==> src/rtl/murmur_bloom_filter_if.sv <==
// Handshake bundle for murmur_bloom_filter: word input, result output, clear and status.
// A transfer happens on any clock edge where valid & ready are both high; the sender holds its payload stable until then.
interface murmur_bloom_filter_if #(
  parameter int WORD_BITS   = 256,
  parameter int FILTER_BITS = 256
);
  localparam int IW = $clog2(FILTER_BITS);

  logic                 in_valid;
  logic                 in_ready;
  logic [WORD_BITS-1:0] in_word;
  logic                 in_insert;
  logic                 clear;
  logic                 out_valid;
  logic                 out_ready;
  logic                 out_present;
  logic [31:0]          out_hash;
  logic                 busy;
  logic [IW:0]          fill_count;
  logic [2:0]           dbg_state;

  modport slave (
    input  in_valid, in_word, in_insert, clear, out_ready,
    output in_ready, out_valid, out_present, out_hash, busy, fill_count, dbg_state
  );

  modport master (
    output in_valid, in_word, in_insert, clear, out_ready,
    input  in_ready, out_valid, out_present, out_hash, busy, fill_count, dbg_state
  );
endinterface

==> src/rtl/murmur_bloom_filter.sv <==
// Bloom-filter membership engine hashing each word with NUM_HASHES seeded MurmurHash3-32 block chains.
// Define MURMUR_BLOOM_FMIX_EN to add the one-cycle MurmurHash3 finaliser (FINAL state) before indexing.
module murmur_bloom_filter #(
  parameter int          WORD_BITS   = 256,
  parameter int          FILTER_BITS = 256,
  parameter int          NUM_HASHES  = 2,
  parameter logic [31:0] SEED0       = 32'hF00DBAAD
) (
  input  logic                clock,
  input  logic                reset,
  murmur_bloom_filter_if.slave bus
);
  localparam int NB   = WORD_BITS / 32;
  localparam int IW   = $clog2(FILTER_BITS);
  localparam int CW   = (NB > 1) ? $clog2(NB) : 1;
  localparam int NCLR = FILTER_BITS / 32;
  localparam int KW   = $clog2(NCLR);

  typedef enum logic [2:0] {
    S_IDLE   = 3'd0,
    S_HASH   = 3'd1,
    S_FINAL  = 3'd2,
    S_UPDATE = 3'd3,
    S_DONE   = 3'd4,
    S_CLEAR  = 3'd5
  } state_t;

  state_t               r_state;
  state_t               w_next;
  logic [CW-1:0]        r_chunk;
  logic [KW-1:0]        r_clr_idx;
  logic [WORD_BITS-1:0] r_word;
  logic                 r_insert;
  logic [31:0]          r_h [NUM_HASHES];
  logic [FILTER_BITS-1:0] r_filter;
  logic [IW:0]          r_fill;
  logic                 r_present;
  logic [31:0]          r_hash;
  logic                 r_clr_pend;

  logic                 w_in_ready;
  logic                 w_accept;
  logic                 w_last_chunk;
  logic                 w_last_clr;
  logic [31:0]          w_chunk;
  logic [IW-1:0]        w_idx [NUM_HASHES];
  logic                 w_present;
  logic [FILTER_BITS-1:0] w_set;
  logic [2:0]           w_add;

  function automatic logic [31:0] seed_of(input int j);
    return SEED0 + 32'(j) * 32'h9E3779B9;
  endfunction

  function automatic logic [31:0] mm_block(input logic [31:0] h_in, input logic [31:0] c);
    logic [31:0] k;
    logic [31:0] h;
    k = c * 32'hcc9e2d51;
    k = {k[16:0], k[31:17]};
    k = k * 32'h1b873593;
    h = h_in ^ k;
    h = {h[18:0], h[31:19]};
    return h * 32'd5 + 32'he6546b64;
  endfunction

`ifdef MURMUR_BLOOM_FMIX_EN
  function automatic logic [31:0] mm_fmix(input logic [31:0] h_in);
    logic [31:0] h;
    h = h_in ^ 32'(WORD_BITS / 8);
    h = h ^ (h >> 16);
    h = h * 32'h85ebca6b;
    h = h ^ (h >> 13);
    h = h * 32'hc2b2ae35;
    return h ^ (h >> 16);
  endfunction
`endif

  // Reset is also an input-side gate so nothing can be accepted while it is held.
  assign w_in_ready   = reset && (r_state == S_IDLE) && !bus.clear && !r_clr_pend;
  assign w_accept     = bus.in_valid && w_in_ready;
  assign w_last_chunk = (r_chunk == CW'(NB - 1));
  assign w_last_clr   = (r_clr_idx == KW'(NCLR - 1));

  always_comb begin
    w_chunk = '0;
    for (int i = 0; i < NB; i++) begin
      if (r_chunk == CW'(i)) w_chunk = r_word[32*i +: 32];
    end
  end

  // w_set accumulates the probed bits so a repeated index is only counted once.
  always_comb begin
    w_present = 1'b1;
    w_set     = '0;
    w_add     = '0;
    for (int j = 0; j < NUM_HASHES; j++) begin
      w_idx[j]  = r_h[j][IW-1:0];
      w_present = w_present & r_filter[w_idx[j]];
      if (!r_filter[w_idx[j]] && !w_set[w_idx[j]]) w_add = w_add + 3'd1;
      w_set[w_idx[j]] = 1'b1;
    end
  end

  always_ff @(posedge clock or negedge reset) begin
    if (!reset) r_state <= S_IDLE;
    else        r_state <= w_next;
  end

  always_comb begin
    w_next = r_state;
    case (r_state)
      S_IDLE: begin
        if (bus.clear || r_clr_pend) w_next = S_CLEAR;
        else if (w_accept)           w_next = S_HASH;
      end
      S_HASH: begin
`ifdef MURMUR_BLOOM_FMIX_EN
        if (w_last_chunk) w_next = S_FINAL;
`else
        if (w_last_chunk) w_next = S_UPDATE;
`endif
      end
      S_FINAL:  w_next = S_UPDATE;
      S_UPDATE: w_next = S_DONE;
      S_DONE: begin
        if (bus.out_ready) w_next = (r_clr_pend || bus.clear) ? S_CLEAR : S_IDLE;
      end
      S_CLEAR: begin
        if (w_last_clr) w_next = S_IDLE;
      end
      default: w_next = S_IDLE;
    endcase
  end

  always_ff @(posedge clock or negedge reset) begin
    if (!reset) begin
      r_clr_pend <= 1'b0;
    end else if (w_next == S_CLEAR && r_state != S_CLEAR) begin
      r_clr_pend <= 1'b0;
    end else if (bus.clear && r_state != S_IDLE && r_state != S_CLEAR) begin
      r_clr_pend <= 1'b1;
    end
  end

  always_ff @(posedge clock or negedge reset) begin
    if (!reset) begin
      r_chunk   <= '0;
      r_clr_idx <= '0;
      r_word    <= '0;
      r_insert  <= 1'b0;
      r_filter  <= '0;
      r_fill    <= '0;
      r_present <= 1'b0;
      r_hash    <= '0;
      for (int j = 0; j < NUM_HASHES; j++) r_h[j] <= '0;
    end else begin
      case (r_state)
        S_IDLE: begin
          if (w_accept && !r_clr_pend) begin
            r_word   <= bus.in_word;
            r_insert <= bus.in_insert;
            r_chunk  <= '0;
            for (int j = 0; j < NUM_HASHES; j++) r_h[j] <= seed_of(j);
          end
        end
        S_HASH: begin
          for (int j = 0; j < NUM_HASHES; j++) r_h[j] <= mm_block(r_h[j], w_chunk);
          r_chunk <= w_last_chunk ? '0 : r_chunk + CW'(1);
        end
`ifdef MURMUR_BLOOM_FMIX_EN
        S_FINAL: begin
          for (int j = 0; j < NUM_HASHES; j++) r_h[j] <= mm_fmix(r_h[j]);
        end
`endif
        S_UPDATE: begin
          r_present <= w_present;
          r_hash    <= r_h[0];
          if (r_insert) begin
            r_filter <= r_filter | w_set;
            r_fill   <= r_fill + (IW+1)'(w_add);
          end
        end
        S_CLEAR: begin
          for (int i = 0; i < NCLR; i++) begin
            if (r_clr_idx == KW'(i)) r_filter[32*i +: 32] <= '0;
          end
          if (w_last_clr) begin
            r_clr_idx <= '0;
            r_fill    <= '0;
          end else begin
            r_clr_idx <= r_clr_idx + KW'(1);
          end
        end
        default: ;
      endcase
    end
  end

  assign bus.in_ready    = w_in_ready;
  assign bus.out_valid   = (r_state == S_DONE);
  assign bus.out_present = r_present;
  assign bus.out_hash    = r_hash;
  assign bus.busy        = (r_state != S_IDLE);
  assign bus.fill_count  = r_fill;
  assign bus.dbg_state   = r_state;
endmodule

==> src/flat_wrapper.sv <==
// flat-port wrapper written by rule: the top's interface ports become plain ports
module murmur_bloom_filter_flat 
#(
  parameter int          WORD_BITS   = 256,
  parameter int          FILTER_BITS = 256,
  parameter int          NUM_HASHES  = 2,
  parameter logic [31:0] SEED0       = 32'hF00DBAAD
)
  (clock, reset, bus_in_valid, bus_in_word, bus_in_insert, bus_clear, bus_out_ready, bus_in_ready, bus_out_valid, bus_out_present, bus_out_hash, bus_busy, bus_fill_count, bus_dbg_state);
  murmur_bloom_filter_if #(.WORD_BITS(WORD_BITS), .FILTER_BITS(FILTER_BITS)) bus_i ();
  input  logic clock;
  input  logic reset;
  input wire logic [$bits(bus_i.in_valid)-1:0] bus_in_valid;
  input wire logic [$bits(bus_i.in_word)-1:0] bus_in_word;
  input wire logic [$bits(bus_i.in_insert)-1:0] bus_in_insert;
  input wire logic [$bits(bus_i.clear)-1:0] bus_clear;
  input wire logic [$bits(bus_i.out_ready)-1:0] bus_out_ready;
  output wire logic [$bits(bus_i.in_ready)-1:0] bus_in_ready;
  output wire logic [$bits(bus_i.out_valid)-1:0] bus_out_valid;
  output wire logic [$bits(bus_i.out_present)-1:0] bus_out_present;
  output wire logic [$bits(bus_i.out_hash)-1:0] bus_out_hash;
  output wire logic [$bits(bus_i.busy)-1:0] bus_busy;
  output wire logic [$bits(bus_i.fill_count)-1:0] bus_fill_count;
  output wire logic [$bits(bus_i.dbg_state)-1:0] bus_dbg_state;
  assign bus_i.in_valid = bus_in_valid;
  assign bus_i.in_word = bus_in_word;
  assign bus_i.in_insert = bus_in_insert;
  assign bus_i.clear = bus_clear;
  assign bus_i.out_ready = bus_out_ready;
  assign bus_in_ready = bus_i.in_ready;
  assign bus_out_valid = bus_i.out_valid;
  assign bus_out_present = bus_i.out_present;
  assign bus_out_hash = bus_i.out_hash;
  assign bus_busy = bus_i.busy;
  assign bus_fill_count = bus_i.fill_count;
  assign bus_dbg_state = bus_i.dbg_state;
  murmur_bloom_filter #(.WORD_BITS(WORD_BITS), .FILTER_BITS(FILTER_BITS), .NUM_HASHES(NUM_HASHES), .SEED0(SEED0)) u_core (.clock(clock), .reset(reset), .bus(bus_i));
endmodule
==> config.mk <==
export PLATFORM = ihp-sg13g2
export DESIGN_NAME = murmur_bloom_filter_flat
export DESIGN_NICKNAME = d
export VERILOG_FILES = /design/src/rtl/murmur_bloom_filter_if.sv /design/src/rtl/murmur_bloom_filter.sv /design/src/flat_wrapper.sv
export SDC_FILE = /design/constraint.sdc
export NUM_CORES = 2
export LEC_CHECK = 0
export BUFFER_PORTS_ARGS = -buffer_cell sg13g2_buf_4
export CORE_MARGIN = 20
export CORE_UTILIZATION = 55
export CTS_CLUSTER_DIAMETER = 60
export CTS_CLUSTER_SIZE = 8
export DETAILED_ROUTE_END_ITERATION = 6
export HOLD_SLACK_MARGIN = 0.02
export PLACE_DENSITY = 0.72
export SLEW_MARGIN = 20
export SYNTH_ARGS = -nofsm -noshare
export SYNTH_HDL_FRONTEND = slang
export SYNTH_SLANG_ARGS = --single-unit
export TNS_END_PERCENT = 50
==> constraint.sdc <==
create_clock -name clock -period 12.9 [get_ports clock]
set_input_delay 2.58 -clock clock [delete_from_list [all_inputs] [get_ports clock]]
set_output_delay 2.58 -clock clock [all_outputs]
set_load 0.01 [all_outputs]
Word-level counts from Yosys, hierarchy flattened
Memory sizes are Yosys's and may differ from the RTL's.
Cells that the tools add are included.
{"block": "totals", "ff_bits": 629, "latch_bits": 0, "mem_bits_rw": 0, "romBits": 256, "input_bits": 262, "mem_count": 1}
{"memory": "(name not given)", "words": 256, "width": 1, "read_ports": 1, "rd_ports_with_merged_regs": 0, "write_ports": 0, "line_no": "murmur_bloom_filter.sv:99", "text": "if (!r_filter[w_idx[j]] && !w_set[w_idx[j]]) w_add = w_add + 3'd1;"}
{"block": "op_classes", "addsub": 6, "mul": 4, "div": 0, "order_cmp": 4, "eq_ne": 31, "shift": 0, "muxes": 49, "bitwise_logic": 5, "reduce_logical": 36}
{"op": "$mux 32", "count": 16}
{"op": "$or 256x256->256", "count": 2}
{"op": "$pmux 256 s2", "count": 1}
{"op": "$mux 256", "count": 1}
{"op": "$pmux 64 s2", "count": 1}
{"op": "$add 32x32->32 const B", "count": 2}
{"op": "$mul 32x3->32 const B", "count": 2}
{"op": "$mux 64", "count": 1}
{"op": "$xor 32x32->32", "count": 2}
{"op": "$eq 3x3->1 const B", "count": 11}
{"op": "$mul 32x29->32 const B", "count": 1}
{"op": "$mul 32x31->32 const B", "count": 1}
{"op": "$mux 3", "count": 10}
{"op": "$bmux 1 s8", "count": 3}
{"op": "$reduce_and 3->1", "count": 8}
{"op": "$eq 3x2->1 const B", "count": 6}
{"op": "$lt 8x9->1 const B", "count": 2}
{"op": "$mux 9", "count": 2}
{"op": "$ne 2x1->1 const B", "count": 9}
{"op": "$pmux 3 s6", "count": 1}
{"op": "$pmux 9 s2", "count": 1}
{"op": "$demux 1 s8", "count": 2}
{"op": "$ge 8x1->1 const B", "count": 2}
{"op": "$logic_and 1x1->1", "count": 12}
{"op": "other kinds (15)", "count": 36}

Depth between registers and ports, before layout
{"block": "depth", "word_depth": 15, "ltp_mapped": 90, "mapped_depth_nobuf": 58}

Least setup slack after synthesis
Ideal clock, no wire load.
{"block": "synth_path", "path_type": "register -> register", "from": "reg u_core.r_chunk[2]", "to": "reg u_core.r_h[63] (netlist bit)", "setup_time_ns": 0.139, "arrival_ns": 9.332, "required_ns": 12.761, "slack_ns": 3.429, "path_stages_with_launch": 79, "n_path_buf": 21, "synth_period_minus_slack_ns": 9.471, "cell_sequence": "dfrbpq_1 buf_16 buf_8 mux4_1 mux2_1 buf_4 nor2b_1 buf_8 a221oi_1 xnor2_1 xnor2_1 xnor2_1 xnor2_1 buf_1 xnor2_1 mux2_1 nor4_1 buf_2 [... 43 more ...] o21ai_1 buf_4 a221oi_1 a21oi_2 o21ai_1 buf_4 a22oi_1 o21ai_1 a21o_2 a221oi_1 o21ai_1 buf_2 a21o_2 a22oi_1 nand3b_1 a221oi_1 o21ai_1 a221oi_1"}
{"block": "synth_via", "elab_chain_cells": 15, "word_cells_on_any_way": 22}
{"element": "from (decl)", "line_no": "murmur_bloom_filter.sv:30", "text": "logic [CW-1:0] r_chunk;"}
{"element": "from (signal assigned)", "line_no": "murmur_bloom_filter.sv:168", "text": "r_chunk <= w_last_chunk ? '0 : r_chunk + CW'(1);"}
{"element": "$logic_not 3->1", "line_no": "murmur_bloom_filter.sv:87", "text": "if (r_chunk == CW'(i)) w_chunk = r_word[32*i +: 32];"}
{"element": "$mux 32 (7 in a row)", "line_no": "murmur_bloom_filter.sv:87"}
{"element": "$mux 32 (*)", "line_no": "murmur_bloom_filter.sv:87"}
{"element": "$mul 32x31->32 (*)", "line_no": "murmur_bloom_filter.sv:58", "text": "k = c * 32'hcc9e2d51;"}
{"element": "$mul 32x29->32 (*)", "line_no": "murmur_bloom_filter.sv:60", "text": "k = k * 32'h1b873593;"}
{"element": "$xor 32x32->32 (*)", "line_no": "murmur_bloom_filter.sv:61", "text": "h = h_in ^ k;"}
{"element": "$mul 32x3->32 (*)", "line_no": "murmur_bloom_filter.sv:63", "text": "return h * 32'd5 + 32'he6546b64;"}
{"element": "$add 32x32->32 (*)", "line_no": "murmur_bloom_filter.sv:63"}
{"element": "$pmux 64 s2 (*)", "line_no": "murmur_bloom_filter.sv:157", "text": "case (r_state)"}
{"element": "to (decl)", "line_no": "murmur_bloom_filter.sv:34", "text": "logic [31:0] r_h [NUM_HASHES];"}
Mark *: on every way between the ends. The rest lies on a longest branch, timed or not.
A chain may end at the register's enable or synchronous reset.

Worst setup path in the final report
{"block": "layout_path", "from": "reg u_core.r_chunk[0]", "to": "reg u_core.r_h[63] (netlist bit)"}
Same word-level chain as after synthesis.

==> metrics <==
Tmin final=12.21 ns; vias in the first global route=66.73k; Non-Filler Instances=9810; core footprint=233000 um^2; I/O pin cnt=310; syn_nets=9956; crit path kind=reg2reg; clk slew on worst S/H paths=0.03 ns; post-placement cell area=127600 um^2; Nets=10.04k; vias=71.43k; DRT Pass-1 Iters=6; post-route ant nets=0; status=complete, but fails checks; Ys Warns=1; Root Driver=buf_16; initial DRC count=5887; crit path to=u_core.r_h[63]; Main synth FF type=dfrbpq_1; crit start category=register; Slew @ Worst Pin=0.8530 ns; register area share after synthesis=0.2374; Reg area=30810 um^2; DR WL/cell=34.26 um; CTS buffer count=105; final setup fails=0; Worst path max stage delay=0.37 ns; Skew-Pair Late Insertion Delay=0.38 ns; Slew Limit Fails=0; Seq cells post-synth=629; Slowest cell on crit path=buf_1; critical path launch point=u_core.r_chunk[0]; skew final=0.04194 ns; Fin. Hold Viols=0; synth-to-layout area growth=3.487%; DR WL Metal3=153500 um; CP arrival=12.44 ns; GP Congestion=0.6229; CTS tree=done; largest net degree at the start of global routing=17; first-pass GRT wire length=494700 um; H-tree lvl count=4; Avg Cell Area, Syn=13.39 um^2; share of cells above drive strength 1=0.06208; total grt overflow=0; Port Buffer Count=309; Metal4 WL=32910 um; worst r2r path cells=62; initial core utilization=0.5573; Slew HR=0.6598; R2R setup slack=0.69 ns; GRT Util Overall=0.1497; setup tns final=0 ns; max-fanout violation count=1; FMAX=81.93 MHz; worst min path class=reg2reg; num rows=127; Fill cells=12.76k; post-DR vias/cell=7.281; fin area=134400 um^2; library cells used by synthesis=44; clock tree sinks=629; initial antenna violation count=3; Post-route DRC=0; Die Span Y=525.9 um; max-cap viol count=0; die footprint=276500 um^2; RR Startpoint=u_core.r_chunk[0]; final wirelength=336100 um; Metal2 WL=147800 um; worst-case clock buffer depth=3; Worst setup EP type=register; fin crit share=0.9461; mapped cell area=129800 um^2; n_diodes=0; n_taps=0; Post-Syn Instances=9694; DIE WIDTH=525.9 um; placed instance count=9553; violated checks=fanout limit; Critical Path RT=13.14 ns; footprint of the multi-input gates=84610 um^2; detailed-placement wirelength estimate=274100 um; critical path fanouts, max=8; Hold Buf Count CTS=0; R2R Path End=u_core.r_h[63]
## sequential cells by signal (all words and copies together) (netlist names)
register                count
u_core.r_insert             1
u_core.r_chunk              3
u_core.bus.out_hash        32
u_core.r_clr_idx            3
u_core.r_word             256
u_core.r_clr_pend           1
u_core.r_h                 64
u_core.bus.out_present      1
u_core.bus.dbg_state        3
u_core.bus.fill_count       9
u_core.r_filter           256
## timing repair
action,4_1_cts,5_1_grt
hold endpoints to repair,0,0
endpoints found under the setup margin,0,25
setup buffers,0,122
resized for setup,0,9
## layout make-up
class	instances	area share
Multi-Input combinational cell	7521	0.6297
Sequential cell	629	0.2293
Inverter	174	0.007319
Clock inverter	13	0.0007968
Clock buffer	122	0.04070
Timing Repair Buffer	1351	0.09210
## metrics by stage
stage	hold slack, ns	util	setup WS [ns]
after floorplan	0.2664	-	3.429
after global placement	0.2791	0.5477	0.7314
after detailed placement	0.2841	0.5477	0.3311
after CTS	0.2907	0.5717	0.2538
after global routing	0.3066	0.5767	-0.02940
final	0.2910	0.5767	0.6947
## cell families (layout without fill, tap and decap cells)
logic type      after synthesis  in the layout  share of synthesized area
flops                       629            629                     0.2374
buf+inv                    1544           1660                     0.1112
compound gates             2337           2337                     0.1798
mux                         650            650                     0.1219
xor+xnor                   1144           1144                     0.1279
simple gates               3390           3390                     0.2218
## Yosys cell counts, types with 3 or more instances
master	number	area [um^2]
a21o_1	202	2566
a21oi_1	774	7022
a21oi_2	25	362.9
a221oi_1	166	2410
a22oi_1	199	2159
and2_1	203	1842
and3_1	72	914.5
and3_2	3	38.10
and4_1	35	508.0
buf_1	809	5871
buf_16	8	362.9
buf_2	296	2685
buf_4	168	2439
buf_8	89	2099
dfrbpq_1	629	30810
inv_1	164	892.7
inv_2	7	50.80
mux2_1	447	8110
mux4_1	202	7697
nand2_1	930	6750
nand2_2	13	141.5
nand2b_1	152	1379
nand3_1	300	2722
nand3b_1	33	419.1
nand4_1	87	947.1
nor2_1	962	6982
nor2_2	14	152.4
nor2b_1	114	1034
nor3_1	177	1606
nor3_2	13	212.3
nor4_1	66	718.5
nor4_2	10	217.7
o21ai_1	969	8791
or2_1	121	1098
or3_1	63	800.2
or4_1	20	290.3
xnor2_1	931	13510
xor2_1	213	3092
## worst max-delay path, delay by kind of cell, from the launching register on
kind / cells / cell delay [ns]
AOI/OAI and AO/OA: 28 / 4.56
xor gates and xnor gates: 12 / 2.84
buffers and inverters: 8 / 1.83
DFF: 1 / 0.25
muxes: 1 / 0.19
and+or+nand+nor: 13 / 2.42
## placed cells by master, fill, tap and decap left out, types with 203 or more instances in the layout
cell type and instances:
nor2_1 960, nand2_1 929, nand3_1 300, a21oi_1 773, dfrbpq_1 629, xor2_1 213, o21ai_1 969, buf_4 317
mux2_1 447, xnor2_1 931, and2_1 203, buf_1 974
## metal layers
metal / up-vias / share of wire / GRT usage
Metal4: 184 / 0.098 / 0.01704
Metal3: 4288 / 0.46 / 0.2471
Metal5: - / 0.0057 / 0.001392
Metal2: 33076 / 0.44 / 0.3430
Metal1: 33882 / - / -
## worst min path at each step
| stage | start | end | depth (start not counted) |
|---|---|---|---|
| floorplan | u_core.r_h[21] | u_core.r_h[21] | 2 |
| global placement | u_core.r_filter[218] | u_core.r_filter[218] | 2 |
| detailed placement | u_core.bus.out_present | u_core.bus.out_present | 2 |
| CTS | u_core.bus.out_present | u_core.bus.out_present | 2 |
| global route | u_core.r_filter[200] | u_core.r_filter[200] | 2 |
| finish | u_core.r_filter[233] | u_core.r_filter[233] | 2 |
Power is left out: the tool's default activity adds up to more than one toggle a clock period on the data nets, which glitch-free logic cannot reach.
